===== config.mk =====
export PLATFORM = ihp-sg13g2
export DESIGN_NAME = gate_tt_sequencer_flat
export DESIGN_NICKNAME = d
export VERILOG_FILES = /design/src/rtl/gate_tt_sequencer_pkg.sv /design/src/rtl/gate_tt_sequencer_if.sv /design/src/rtl/gate_tt_sequencer_settle_cnt.sv /design/src/rtl/gate_tt_sequencer.sv /design/src/flat_wrapper.sv
export SDC_FILE = /design/constraint.sdc
export NUM_CORES = 1
export LEC_CHECK = 0
export BUFFER_PORTS_ARGS = -buffer_cell sg13g2_buf_2
export CAP_MARGIN = 25
export CELL_PAD_IN_SITES_DETAIL_PLACEMENT = 0
export CELL_PAD_IN_SITES_GLOBAL_PLACEMENT = 2
export CORE_UTILIZATION = 34
export DETAILED_ROUTE_END_ITERATION = 10
export PLACE_DENSITY = 0.83
export SETUP_SLACK_MARGIN = 0.3
export SYNTH_ARGS = -nofsm -noshare
export SYNTH_HDL_FRONTEND = slang
export SYNTH_SLANG_ARGS = --single-unit

===== constraint.sdc =====
create_clock -name clk -period 0.9 [get_ports clk]
set_input_delay 0 -clock clk [delete_from_list [all_inputs] [get_ports clk]]
set_output_delay 0 -clock clk [all_outputs]
set_load 0.02 [all_outputs]

===== src/rtl/gate_tt_sequencer_pkg.sv =====
// Shared types and configuration limits for the gate truth-table sequencer.
package gate_seq_pkg;

  localparam logic [1:0] ST_IDLE   = 2'd0;
  localparam logic [1:0] ST_APPLY  = 2'd1;
  localparam logic [1:0] ST_SAMPLE = 2'd2;
  localparam logic [1:0] ST_DONE   = 2'd3;

  typedef enum logic [1:0] {
    IDLE   = ST_IDLE,
    APPLY  = ST_APPLY,
    SAMPLE = ST_SAMPLE,
    DONE   = ST_DONE
  } state_t;

  localparam int N_IN_MIN       = 32'sd1;
  localparam int N_IN_MAX       = 32'sd4;
  localparam int SETTLE_MIN     = 32'sd1;

  function automatic logic cfg_legal(input int n_in, input int settle);
    return (n_in >= N_IN_MIN) && (n_in <= N_IN_MAX) && (settle >= SETTLE_MIN);
  endfunction

endpackage


===== src/rtl/gate_tt_sequencer_if.sv =====
// Host/gate-side signal bundle for the sequencer; master is the sequencer itself.
interface gate_tt_sequencer_if #(
  parameter int N_IN = 2
);
  localparam int V = 2 ** N_IN;

  logic            start;
  logic [V-1:0]    expected;
  logic [N_IN-1:0] dut_in;
  logic            dut_out;
  logic            busy;
  logic            done;
  logic            pass;
  logic [V-1:0]    fail_mask;

  modport master (
    input  start, expected, dut_out,
    output dut_in, busy, done, pass, fail_mask
  );

  modport slave (
    output start, expected, dut_out,
    input  dut_in, busy, done, pass, fail_mask
  );

endinterface


===== src/rtl/gate_tt_sequencer_settle_cnt.sv =====
// Settle-time counter: cleared by load, counts while enabled, flags SETTLE_CYCLES-1.
module gate_seq_settle_cnt #(
  parameter int SETTLE_CYCLES = 2
) (
  input  logic clk,
  input  logic rst,
  input  logic load_i,
  input  logic en_i,
  output logic tc_o
);
  localparam int CW = $clog2(SETTLE_CYCLES) + 1;

  logic [CW-1:0] cnt_q, cnt_d;

  always_comb begin
    cnt_d = cnt_q;
    if (load_i) begin
      cnt_d = {CW{1'b0}};
    end else if (en_i) begin
      cnt_d = cnt_q + CW'(1'b1);
    end else begin
      cnt_d = cnt_q;
    end
  end

  always_ff @(posedge clk or posedge rst) begin
    if (rst) begin
      cnt_q <= {CW{1'b0}};
    end else begin
      cnt_q <= cnt_d;
    end
  end

  assign tc_o = (cnt_q == CW'(SETTLE_CYCLES - 1));

endmodule


===== src/rtl/gate_tt_sequencer.sv =====
// Steps a combinational gate through every input vector and checks it against a
// supplied truth table. Define GATE_SEQ_FULL_SCAN_EN to scan all vectors instead
// of stopping at the first mismatch.
module gate_tt_sequencer
  import gate_seq_pkg::*;
#(
  parameter int N_IN          = 2,
  parameter int SETTLE_CYCLES = 2
) (
  input  logic                clk,
  input  logic                rst,
  gate_tt_sequencer_if.master bus
);
  localparam int   V      = 2 ** N_IN;
  // An out-of-range configuration leaves the sequencer inert rather than half-working.
  localparam logic CFG_OK = cfg_legal(N_IN, SETTLE_CYCLES);

  state_t          state_q, state_d;
  logic [N_IN-1:0] vec_q, vec_d;
  logic [V-1:0]    exp_q, exp_d;
  logic [V-1:0]    mask_q, mask_d;
  logic            pass_q, pass_d;
  logic            done_q, done_d;
  logic            busy_q, busy_d;
  logic [N_IN-1:0] dut_in_q, dut_in_d;
  logic            tc_s, mismatch_s, abort_s, last_s;

  gate_seq_settle_cnt #(
    .SETTLE_CYCLES(SETTLE_CYCLES)
  ) u_settle (
    .clk    (clk),
    .rst    (rst),
    .load_i (state_q != APPLY),
    .en_i   (state_q == APPLY),
    .tc_o   (tc_s)
  );

  assign mismatch_s = (state_q == SAMPLE) && (bus.dut_out != exp_q[vec_q]);
  assign last_s     = &vec_q;
`ifdef GATE_SEQ_FULL_SCAN_EN
  assign abort_s    = 1'b0;
`else
  assign abort_s    = mismatch_s;
`endif

  always_comb begin
    state_d = state_q;
    vec_d   = vec_q;
    exp_d   = exp_q;
    mask_d  = mask_q;
    pass_d  = pass_q;
    case (state_q)
      IDLE: begin
        if (bus.start && CFG_OK) begin
          state_d = APPLY;
          exp_d   = bus.expected;
          vec_d   = {N_IN{1'b0}};
          mask_d  = {V{1'b0}};
          pass_d  = 1'b0;
        end else begin
          state_d = IDLE;
        end
      end
      APPLY: begin
        if (tc_s) begin
          state_d = SAMPLE;
        end else begin
          state_d = APPLY;
        end
      end
      SAMPLE: begin
        if (mismatch_s) begin
          mask_d[vec_q] = 1'b1;
        end else begin
          mask_d = mask_q;
        end
        if (last_s || abort_s) begin
          state_d = DONE;
          pass_d  = (mask_d == {V{1'b0}});
        end else begin
          state_d = APPLY;
          vec_d   = vec_q + N_IN'(1'b1);
        end
      end
      DONE: begin
        state_d = IDLE;
      end
      default: begin
        state_d = IDLE;
      end
    endcase
  end

  // Outputs are registered from next-state so they line up with the state they describe.
  always_comb begin
    busy_d   = (state_d == APPLY) || (state_d == SAMPLE);
    done_d   = (state_d == DONE);
    if (busy_d) begin
      dut_in_d = vec_d;
    end else begin
      dut_in_d = {N_IN{1'b0}};
    end
  end

  always_ff @(posedge clk or posedge rst) begin
    if (rst) begin
      state_q  <= IDLE;
      vec_q    <= {N_IN{1'b0}};
      exp_q    <= {V{1'b0}};
      mask_q   <= {V{1'b0}};
      pass_q   <= 1'b0;
      done_q   <= 1'b0;
      busy_q   <= 1'b0;
      dut_in_q <= {N_IN{1'b0}};
    end else begin
      state_q  <= state_d;
      vec_q    <= vec_d;
      exp_q    <= exp_d;
      mask_q   <= mask_d;
      pass_q   <= pass_d;
      done_q   <= done_d;
      busy_q   <= busy_d;
      dut_in_q <= dut_in_d;
    end
  end

  assign bus.dut_in    = dut_in_q;
  assign bus.busy      = busy_q;
  assign bus.done      = done_q;
  assign bus.pass      = pass_q;
  assign bus.fail_mask = mask_q;

endmodule


===== src/flat_wrapper.sv =====
// flat-port wrapper written by rule: the top's interface ports become plain ports
module gate_tt_sequencer_flat import gate_seq_pkg::*;
#(
  parameter int N_IN          = 2,
  parameter int SETTLE_CYCLES = 2
)
  (clk, rst, bus_start, bus_expected, bus_dut_out, bus_dut_in, bus_busy, bus_done, bus_pass, bus_fail_mask);
  gate_tt_sequencer_if #(.N_IN(N_IN)) bus_i ();
  input  logic clk;
  input  logic rst;
  input wire logic [$bits(bus_i.start)-1:0] bus_start;
  input wire logic [$bits(bus_i.expected)-1:0] bus_expected;
  input wire logic [$bits(bus_i.dut_out)-1:0] bus_dut_out;
  output wire logic [$bits(bus_i.dut_in)-1:0] bus_dut_in;
  output wire logic [$bits(bus_i.busy)-1:0] bus_busy;
  output wire logic [$bits(bus_i.done)-1:0] bus_done;
  output wire logic [$bits(bus_i.pass)-1:0] bus_pass;
  output wire logic [$bits(bus_i.fail_mask)-1:0] bus_fail_mask;
  assign bus_i.start = bus_start;
  assign bus_i.expected = bus_expected;
  assign bus_i.dut_out = bus_dut_out;
  assign bus_dut_in = bus_i.dut_in;
  assign bus_busy = bus_i.busy;
  assign bus_done = bus_i.done;
  assign bus_pass = bus_i.pass;
  assign bus_fail_mask = bus_i.fail_mask;
  gate_tt_sequencer #(.N_IN(N_IN), .SETTLE_CYCLES(SETTLE_CYCLES)) u_core (.clk(clk), .rst(rst), .bus(bus_i));
endmodule

==> results of run 1 <==
## kinds of logic after synthesis
logic type      after synthesis  share of synthesized area [%]
compound gates               16                           8.89
xor+xnor                      5                           4.29
buf+inv                       7                           5.90
flops                        19                           55.0
mux                           6                           7.61
simple gates                 34                           18.3
## worst paths after layout
kind / start / to / slack, ns / cells after the start
max reg2reg: u_core.vec_q[0] / u_core.state_q[1] / -0.006 / 6
max: u_core.vec_q[0] / u_core.state_q[1] / -0.006 / 6
max in group asynchronous: rst / u_core.bus.done / 0.55 / 3
min in group asynchronous: rst / u_core.exp_q[2] / 0.14 / 2
min reg2reg: u_core.u_settle.cnt_q[0] / u_core.u_settle.cnt_q[0] / 0.27 / 1
min: bus_expected[2] / u_core.exp_q[2] / 0.01 / 2
## repair_timing
action                     CTS  global route
hold endpoints to repair     3             0
pin swaps                    7            12
hold buffers                 3             0
setup endpoints to repair   18            19
gates resized for setup     11            21
gates cloned                 0             0
setup buffers                7             5
## layout make-up
type / instances / area (µm²)
Fill cell: 286 / 2490
Multi-Input combinational cell: 61 / 737
Clock inverter: 1 / 5.44
Timing Repair Buffer: 43 / 494
Inverter: 4 / 27.2
Clock buffer: 6 / 79.8
Sequential cell: 19 / 940
## metrics by stage
step                setup TNS, ns  instances  cell area, µm²
finish                   -0.00713        134            2280
global route               -0.311        134            2280
CTS                             0        129            2140
detailed placement              0        112            1870
global placement                0        112            1870
floorplan                       0         87            1710
## sequential cells by signal, indices dropped and copies added (netlist names)
signal and flops:
u_core.bus.dut_in 2, u_core.vec_q 2, u_core.bus.pass 1, u_core.bus.fail_mask 4, u_core.bus.done 1, u_core.u_settle.cnt_q 2
u_core.exp_q 4, u_core.state_q 2, u_core.bus.busy 1
## worst max-delay path, stage by stage (launching register included)
cell,delay [ns]
dfrbpq_2,0.22
buf_2,0.09
buf_8,0.08
nor2b_1,0.03
a22oi_1,0.11
and3_2,0.18
or2_1,0.07
## cells in the mapped netlist, drive strengths merged
cell / instances / share of area [%]
nand2: 5 / 2.1
nor2b: 2 / 1.1
a21oi: 9 / 4.8
nor2: 9 / 4.1
or4: 2 / 1.7
nor3: 1 / 0.54
buf: 3 / 4.6
or2: 1 / 0.54
mux4: 1 / 2.3
nand2b: 7 / 3.8
nand3b: 1 / 0.75
a21o: 1 / 0.75
inv: 4 / 1.3
nor4: 1 / 0.64
dfrbpq: 19 / 55
o21ai: 5 / 2.7
nand4: 2 / 1.3
a22oi: 1 / 0.64
mux2: 5 / 5.4
and3: 1 / 0.75
and2: 2 / 1.1
xor2: 1 / 0.86
xnor2: 4 / 3.4
## routing by layer
metal	global-route usage, %	share of wire [%]	vias up
Metal3	7.09	46	4
Metal1	-	-	410
Metal5	0	0	-
Metal4	0	0.58	0
Metal2	10.1	53	355
## report_power, final
part	switching (mW)	internal [mW]	total (mW)
clock network	0.192	0.220	0.412
registers	0.144	1.54	1.68
logic	0.520	0.729	1.25
==> results_dict.tcl, run 1 <==
set metrics [dict create \
    grt_usage_pct 4.22 \
    setup_viol 2 \
    fin_worst_skew_ns 0.00507 \
    ant_nets 0 \
    finalWirelength_um 3100 \
    required_ns 0.98 \
    yosysSeqAreaShare_pct 55.0 \
    wl_metal4_um 18 \
    drv_fanout 0 \
    drc 0 \
    leakagePower_nw 169 \
    finalHoldViolations 0 \
    diodes 0 \
    clk_pin_slew_ns 0.04 \
    grt_pass1_vias 831 \
    violations "setup timing" \
    drtIter0Drc 22 \
    vias_per_cell 5.74 \
    wl_metal3_um 1440 \
    gp_congestion 0.482 \
    clock.fmax_ghz 1.10 \
    die_w_um 106 \
    dpl.hpwl_um 2180 \
    vias 769 \
    antenna_found_initial 0 \
    layout_common_cells "buf_2, dfrbpq_1, buf_1" \
    row_count 18 \
    wl_metal2_um 1640 \
    grt-ovfl-total 0 \
    numCtsBuffers 5 \
    power.density_nw_per_um2 1470 \
    status "finished, violations left" \
    hold_ws_ns 0.0142 \
    numClockSinks 19 \
    io_pins 17 \
    syn-instance-count 87 \
    final_common_cell "buf_2" \
    crit_path_end_kind "register" \
    dieHeight_um 106 \
    routedWlPerCell_um 23.1 \
    clock_path_buffers 2 \
    ys_seq_elements 19 \
    syn-num-nets 95 \
    core_area_um2 4770 \
    synth_area_per_cell_um2 19.5 \
    cts-root-buf "buf_4" \
    start_util_pct 35.5 \
    arrival_ns 0.98 \
    drive_gt1_share_pct 41.8 \
    clkLatencyLatePin_ns 0.19 \
    io_buffers 16 \
    maxCapViolCount 0 \
    crit_type "register to register" \
    cts_tree "done" \
    yosysUniqueCellTypes 26 \
    first_pass_iters 4 \
    tap_cells 0 \
    yosysWarnings 1 \
    cts_htree_levels 2 \
    dieArea_um2 11100 \
    slew_viol_final 0 \
    fin_crit_ns 0.906 \
    syn_to_final_growth_pct 34.8 \
    fin_util_pct 47.9 \
    worstMarginPinSlew_ns 0.163 \
    crit_fanout 7 \
    grt_max_degree 9 \
    rsz0062_at_grt "yes" \
    fin_nets 142 \
    pre_cts_ws_ns 0.0209 \
    max_slew_margin_pct 93.5 \
    grt_pass1_wl_um 4870 \
    syn-cell-area_um2 1690 \
    period_share_pct 101 \
    fin_ws_ns -0.00636 \
    total_power_mw 3.34 \
    critPathLaunchType "register" \
    ir_worst_vdd_mv 9.99 \
    hp-class "input pin to register" \
]
(Power assumes the default switching activity.)
==> run 2, diff against run 1 <==
--- a/config.mk
+++ b/config.mk
@@ -11,8 +11,10 @@
 export CELL_PAD_IN_SITES_GLOBAL_PLACEMENT = 2
 export CORE_UTILIZATION = 34
 export DETAILED_ROUTE_END_ITERATION = 10
+export HOLD_SLACK_MARGIN = 0.03
 export PLACE_DENSITY = 0.83
 export SETUP_SLACK_MARGIN = 0.3
 export SYNTH_ARGS = -nofsm -noshare
 export SYNTH_HDL_FRONTEND = slang
 export SYNTH_SLANG_ARGS = --single-unit
+export TNS_END_PERCENT = 20
==> run 2 against run 1 <==
Net effect: the run still ends with setup timing unresolved; register-to-register slack worse by 0.03 ns; clock-buffer cell count up 1; critical path depth down 1; clock skew about the same; clock power up 3%; sequential power about the same; first-iteration DRC count rose to 2.7 times the previous value; setup slack worse by 0.027 ns; hold slack better by 0.12 ns; critical path type unchanged.
==> results_dict.tcl, run 2 (synthesis results as in run 1) <==
set metrics [dict create \
    status "finished, violations left" \
    violations "setup timing" \
    numCtsBuffers 5 \
    grt_pass1_wl_um 4700 \
    layout_common_cells "buf_2, dfrbpq_1, buf_1" \
    io_pins 17 \
    clock_path_buffers 2 \
    leakagePower_nw 174 \
    finalWirelength_um 2940 \
    clkLatencyLatePin_ns 0.19 \
    io_buffers 16 \
    first_pass_iters 3 \
    grt_usage_pct 4.16 \
    antenna_found_initial 0 \
    diodes 0 \
    pre_cts_ws_ns -0.00674 \
    crit_fanout 4 \
    rsz0062_at_grt "yes" \
    core_area_um2 4770 \
    drive_gt1_share_pct 28.7 \
    drc 0 \
    period_share_pct 104 \
    fin_cells 129 \
    ant_nets 0 \
    worstMarginPinSlew_ns 0.220 \
    maxCapViolCount 0 \
    cts_tree "done" \
    required_ns 0.96 \
    grt-ovfl-total 0 \
    routedWlPerCell_um 22.8 \
    crit_type "register to register" \
    vias_per_cell 5.85 \
    slew_viol_final 0 \
    final_common_cell "buf_2" \
    drtIter0Drc 59 \
    finalHoldViolations 0 \
    ir_worst_vdd_mv 7.96 \
    clock.fmax_ghz 1.07 \
    syn_to_final_growth_pct 24.4 \
    dpl.hpwl_um 2150 \
    setup_viol 1 \
    cts_htree_levels 2 \
    die_w_um 106 \
    dieHeight_um 106 \
    hp-class "input pin to register" \
    num-fill-cells 309 \
    drv_fanout 0 \
    grt_max_degree 9 \
    crit_path_end_kind "register" \
    fin_worst_skew_ns 0.00525 \
    row_count 18 \
    dieArea_um2 11100 \
    cts-root-buf "buf_4" \
    arrival_ns 1.00 \
    max_slew_margin_pct 91.2 \
    fin_tns_setup_ns -0.0337 \
    vias 755 \
    fin_nets 136 \
    fin_crit_ns 0.934 \
    clk_pin_slew_ns 0.04 \
    tap_cells 0 \
    power.density_nw_per_um2 1440 \
    grt_pass1_vias 801 \
    start_util_pct 35.5 \
    gp_congestion 0.504 \
    critPathLaunchType "register" \
    fin_ws_ns -0.0337 \
    place_inst 113 \
    numClockSinks 19 \
]
==> run 2: what timing repair did <==
action	4_1_cts	5_1_grt
endpoints found under the setup margin	19	19
pin swaps	2	2
resized for setup	3	8
hold buffers	5	0
setup buffers	0	3
endpoints found under the hold margin	6	0
==> run 2: final cells by class <==
class	count	area, µm²	area share (%)
clock inverter	1	5.44	0.258
multi-input combinational	61	686	32.6
timing repair buffer	37	368	17.5
inverter	4	21.8	1.03
sequential	19	938	44.5
clock buffer	7	87.1	4.13
==> run 2: final timing paths <==
kind / start / to / slack (ns) / depth (start not counted)
max: u_core.vec_q[0] / u_core.bus.pass / -0.03 / 5
min: bus_dut_out / u_core.bus.dut_in[0] / 0.13 / 4
max reg2reg: u_core.vec_q[0] / u_core.bus.pass / -0.03 / 5
min reg2reg: u_core.u_settle.cnt_q[0] / u_core.u_settle.cnt_q[0] / 0.27 / 1
max in group asynchronous: rst / u_core.state_q[1] / 0.50 / 3
min in group asynchronous: rst / u_core.bus.fail_mask[0] / 0.19 / 2
==> run 2: per-stage QoR <==
step | total power, mW | hold slack [ns] | area, µm² | util [%]
6_report | 3.03 | 0.129 | 2110 | 44.2
5_1_grt | 3.21 | 0.152 | 2110 | 44.2
4_1_cts | 2.97 | 0.113 | 2050 | 43.0
3_5_place_dp | 2.51 | 0.191 | 1860 | 39.0
3_3_place_gp | 2.50 | 0.189 | 1860 | 39.0
2_1_floorplan | 2.33 | 0.126 | 1690 | -
==> run 2: layer usage <==
metal   wire, µm  track usage [%]
Metal3      1430             7.12
Metal2      1490             9.83
Metal4        26                0
Metal5         0                0
==> run 2: critical path, stage by stage (launching register included) <==
cell	delay, ns
dfrbpq_2	0.21
mux2_1	0.17
xor2_1	0.13
buf_1	0.09
or4_1	0.16
o21ai_1	0.04
==> run 2: power breakdown <==
part / switching [mW] / internal [mW]
logic: 0.430 / 0.498
registers: 0.146 / 1.54
clock network: 0.192 / 0.232
==> run 3, diff against run 2 <==
--- a/config.mk
+++ b/config.mk
@@ -9,10 +9,10 @@
 export CAP_MARGIN = 25
 export CELL_PAD_IN_SITES_DETAIL_PLACEMENT = 0
 export CELL_PAD_IN_SITES_GLOBAL_PLACEMENT = 2
-export CORE_UTILIZATION = 34
+export CORE_UTILIZATION = 40
 export DETAILED_ROUTE_END_ITERATION = 10
 export HOLD_SLACK_MARGIN = 0.03
-export PLACE_DENSITY = 0.83
+export PLACE_DENSITY = 0.92
 export SETUP_SLACK_MARGIN = 0.3
 export SYNTH_ARGS = -nofsm -noshare
 export SYNTH_HDL_FRONTEND = slang
==> constraint.sdc (replaced) <==
create_clock -name clk -period 1.1 [get_ports clk]
set_input_delay 0 -clock clk [delete_from_list [all_inputs] [get_ports clk]]
set_output_delay 0 -clock clk [all_outputs]
set_load 0.02 [all_outputs]
==> run 3 against run 2 <==
Net effect: the run now ends clean; clock power fell by 37%; via count shrank 6.8%; global-route usage grew 0.31 points; non-clock buffer count fell by 3; sequential cell count unchanged; sequential power decreased by 19%; setup slack improved by 0.17 ns; clock-buffer cell count is the same; critical endpoint is now u_core.bus.fail_mask[3]; largest cell class unchanged; largest power group unchanged.
==> results_dict.tcl, run 3 (synthesis results as in run 1) <==
set metrics [dict create \
    power.density_nw_per_um2 1160 \
    ant_nets 0 \
    seq_area_um2 938 \
    clkLatencyLatePin_ns 0.20 \
    cts_tree "done" \
    drv_fanout 0 \
    status "finished, final reports clean" \
    grt_max_degree 9 \
    critPathLaunchType "register" \
    final_common_cell "buf_2" \
    clock.fmax_ghz 1.04 \
    start_util_pct 43.5 \
    slew_viol_final 0 \
    rsz0062_at_grt "yes" \
    dieArea_um2 10000 \
    drtIter0Drc 45 \
    tap_cells 0 \
    crit_type "register to register" \
    diodes 0 \
    leakagePower_nw 125 \
    antenna_found_initial 0 \
    fin_worst_skew_ns 0.00994 \
    vias 704 \
    multi_input_area_um2 675 \
    grt_usage_pct 4.47 \
    ir_worst_vdd_mv 9.39 \
    hp-class "input pin to async pin" \
    layout_common_cells "buf_2, dfrbpq_1, buf_1" \
    grt-ovfl-total 0 \
    grt_pass1_wl_um 4470 \
    cpLargestDelayFamily "flip-flops" \
    arrival_ns 1.03 \
    setup_viol 0 \
    crit_fanout 4 \
    gp_congestion 0.486 \
    finalWirelength_um 2850 \
    clk_pin_slew_ns 0.06 \
    crit_chain "mux2_1 > xor2_1 > nand4_1 > a21oi_1" \
    syn_to_final_growth_pct 19.7 \
    clock_path_buffers 2 \
    required_ns 1.17 \
    num-fill-cells 231 \
    max_slew_margin_pct 90.8 \
    pre_cts_ws_ns 0.142 \
    drc 0 \
    first_pass_iters 2 \
    crit_path_end_kind "register" \
    numClockSinks 19 \
    row_count 16 \
    period_share_pct 87.3 \
    dieHeight_um 100 \
    routedWlPerCell_um 22.6 \
    vias_per_cell 5.59 \
    cts-root-buf "buf_2" \
    dpl.hpwl_um 2050 \
    fin_nets 133 \
    fin_ws_ns 0.140 \
    numCtsBuffers 5 \
    critPathMaxStageDelay_ns 0.21 \
    drive_gt1_share_pct 25.4 \
    cpMaxStageDelayCell "dfrbpq_2" \
    worstMarginPinSlew_ns 0.231 \
    io_pins 17 \
    grt_pass1_vias 747 \
    die_w_um 100 \
    cts_htree_levels 2 \
    maxCapViolCount 0 \
    cp_num_buf_inv 0 \
    fin_crit_ns 0.960 \
    core_area_um2 3890 \
    fin_tns_setup_ns 0 \
    finalHoldViolations 0 \
    io_buffers 16 \
]
==> run 3: per-stage QoR <==
step | total power, mW | std cells | utilization (%) | cell area, µm² | hold slack [ns]
3_3_place_gp | 2.00 | 106 | 46.4 | 1810 | 0.188
5_1_grt | 2.48 | 126 | 52.1 | 2030 | 0.0626
6_report | 2.36 | 126 | 52.1 | 2030 | 0.0679
4_1_cts | 2.35 | 125 | 51.7 | 2010 | 0.0723
3_5_place_dp | 2.01 | 106 | 46.4 | 1810 | 0.192
2_1_floorplan | 1.91 | 87 | - | 1690 | 0.126
==> run 3: power by group <==
part	internal [mW]	switching, mW	total, mW
logic	0.373	0.355	0.728
clock network	0.113	0.155	0.269
registers	1.25	0.107	1.36
==> run 3: cell type report <==
| type | count | share of cell area (%) |
|---|---|---|
| Timing Repair Buffer | 34 | 16.0 |
| Clock inverter | 1 | 0.269 |
| Multi-Input combinational cell | 61 | 33.3 |
| Inverter | 4 | 1.16 |
| Clock buffer | 7 | 2.95 |
| Sequential cell | 19 | 46.3 |
==> run 3: worst paths after layout <==
check,from,endpoint,slack (ns),cells after the start
max reg2reg,u_core.vec_q[0],u_core.bus.fail_mask[3],0.14,4
max in group asynchronous,rst,u_core.u_settle.cnt_q[1],0.72,3
min reg2reg,u_core.u_settle.cnt_q[0],u_core.u_settle.cnt_q[0],0.27,1
min in group clk,bus_dut_out,u_core.bus.dut_in[0],0.11,4
max,u_core.vec_q[0],u_core.bus.fail_mask[3],0.14,4
min,rst,u_core.state_q[0],0.07,2
==> run 3: repair_timing <==
action,CTS,global route
endpoints found under the setup margin,15,16
setup buffers,6,1
resized for setup,6,2
hold buffers,5,0
endpoints found under the hold margin,6,0
pin swaps,4,1
==> run 3: layer usage <==
layer   vias up  wire length, µm  GRT usage [%]
Metal2      316             1590           11.6
Metal5        -                0              0
Metal1      388                -              -
Metal3        0             1260           6.85
Metal4        0                0              0
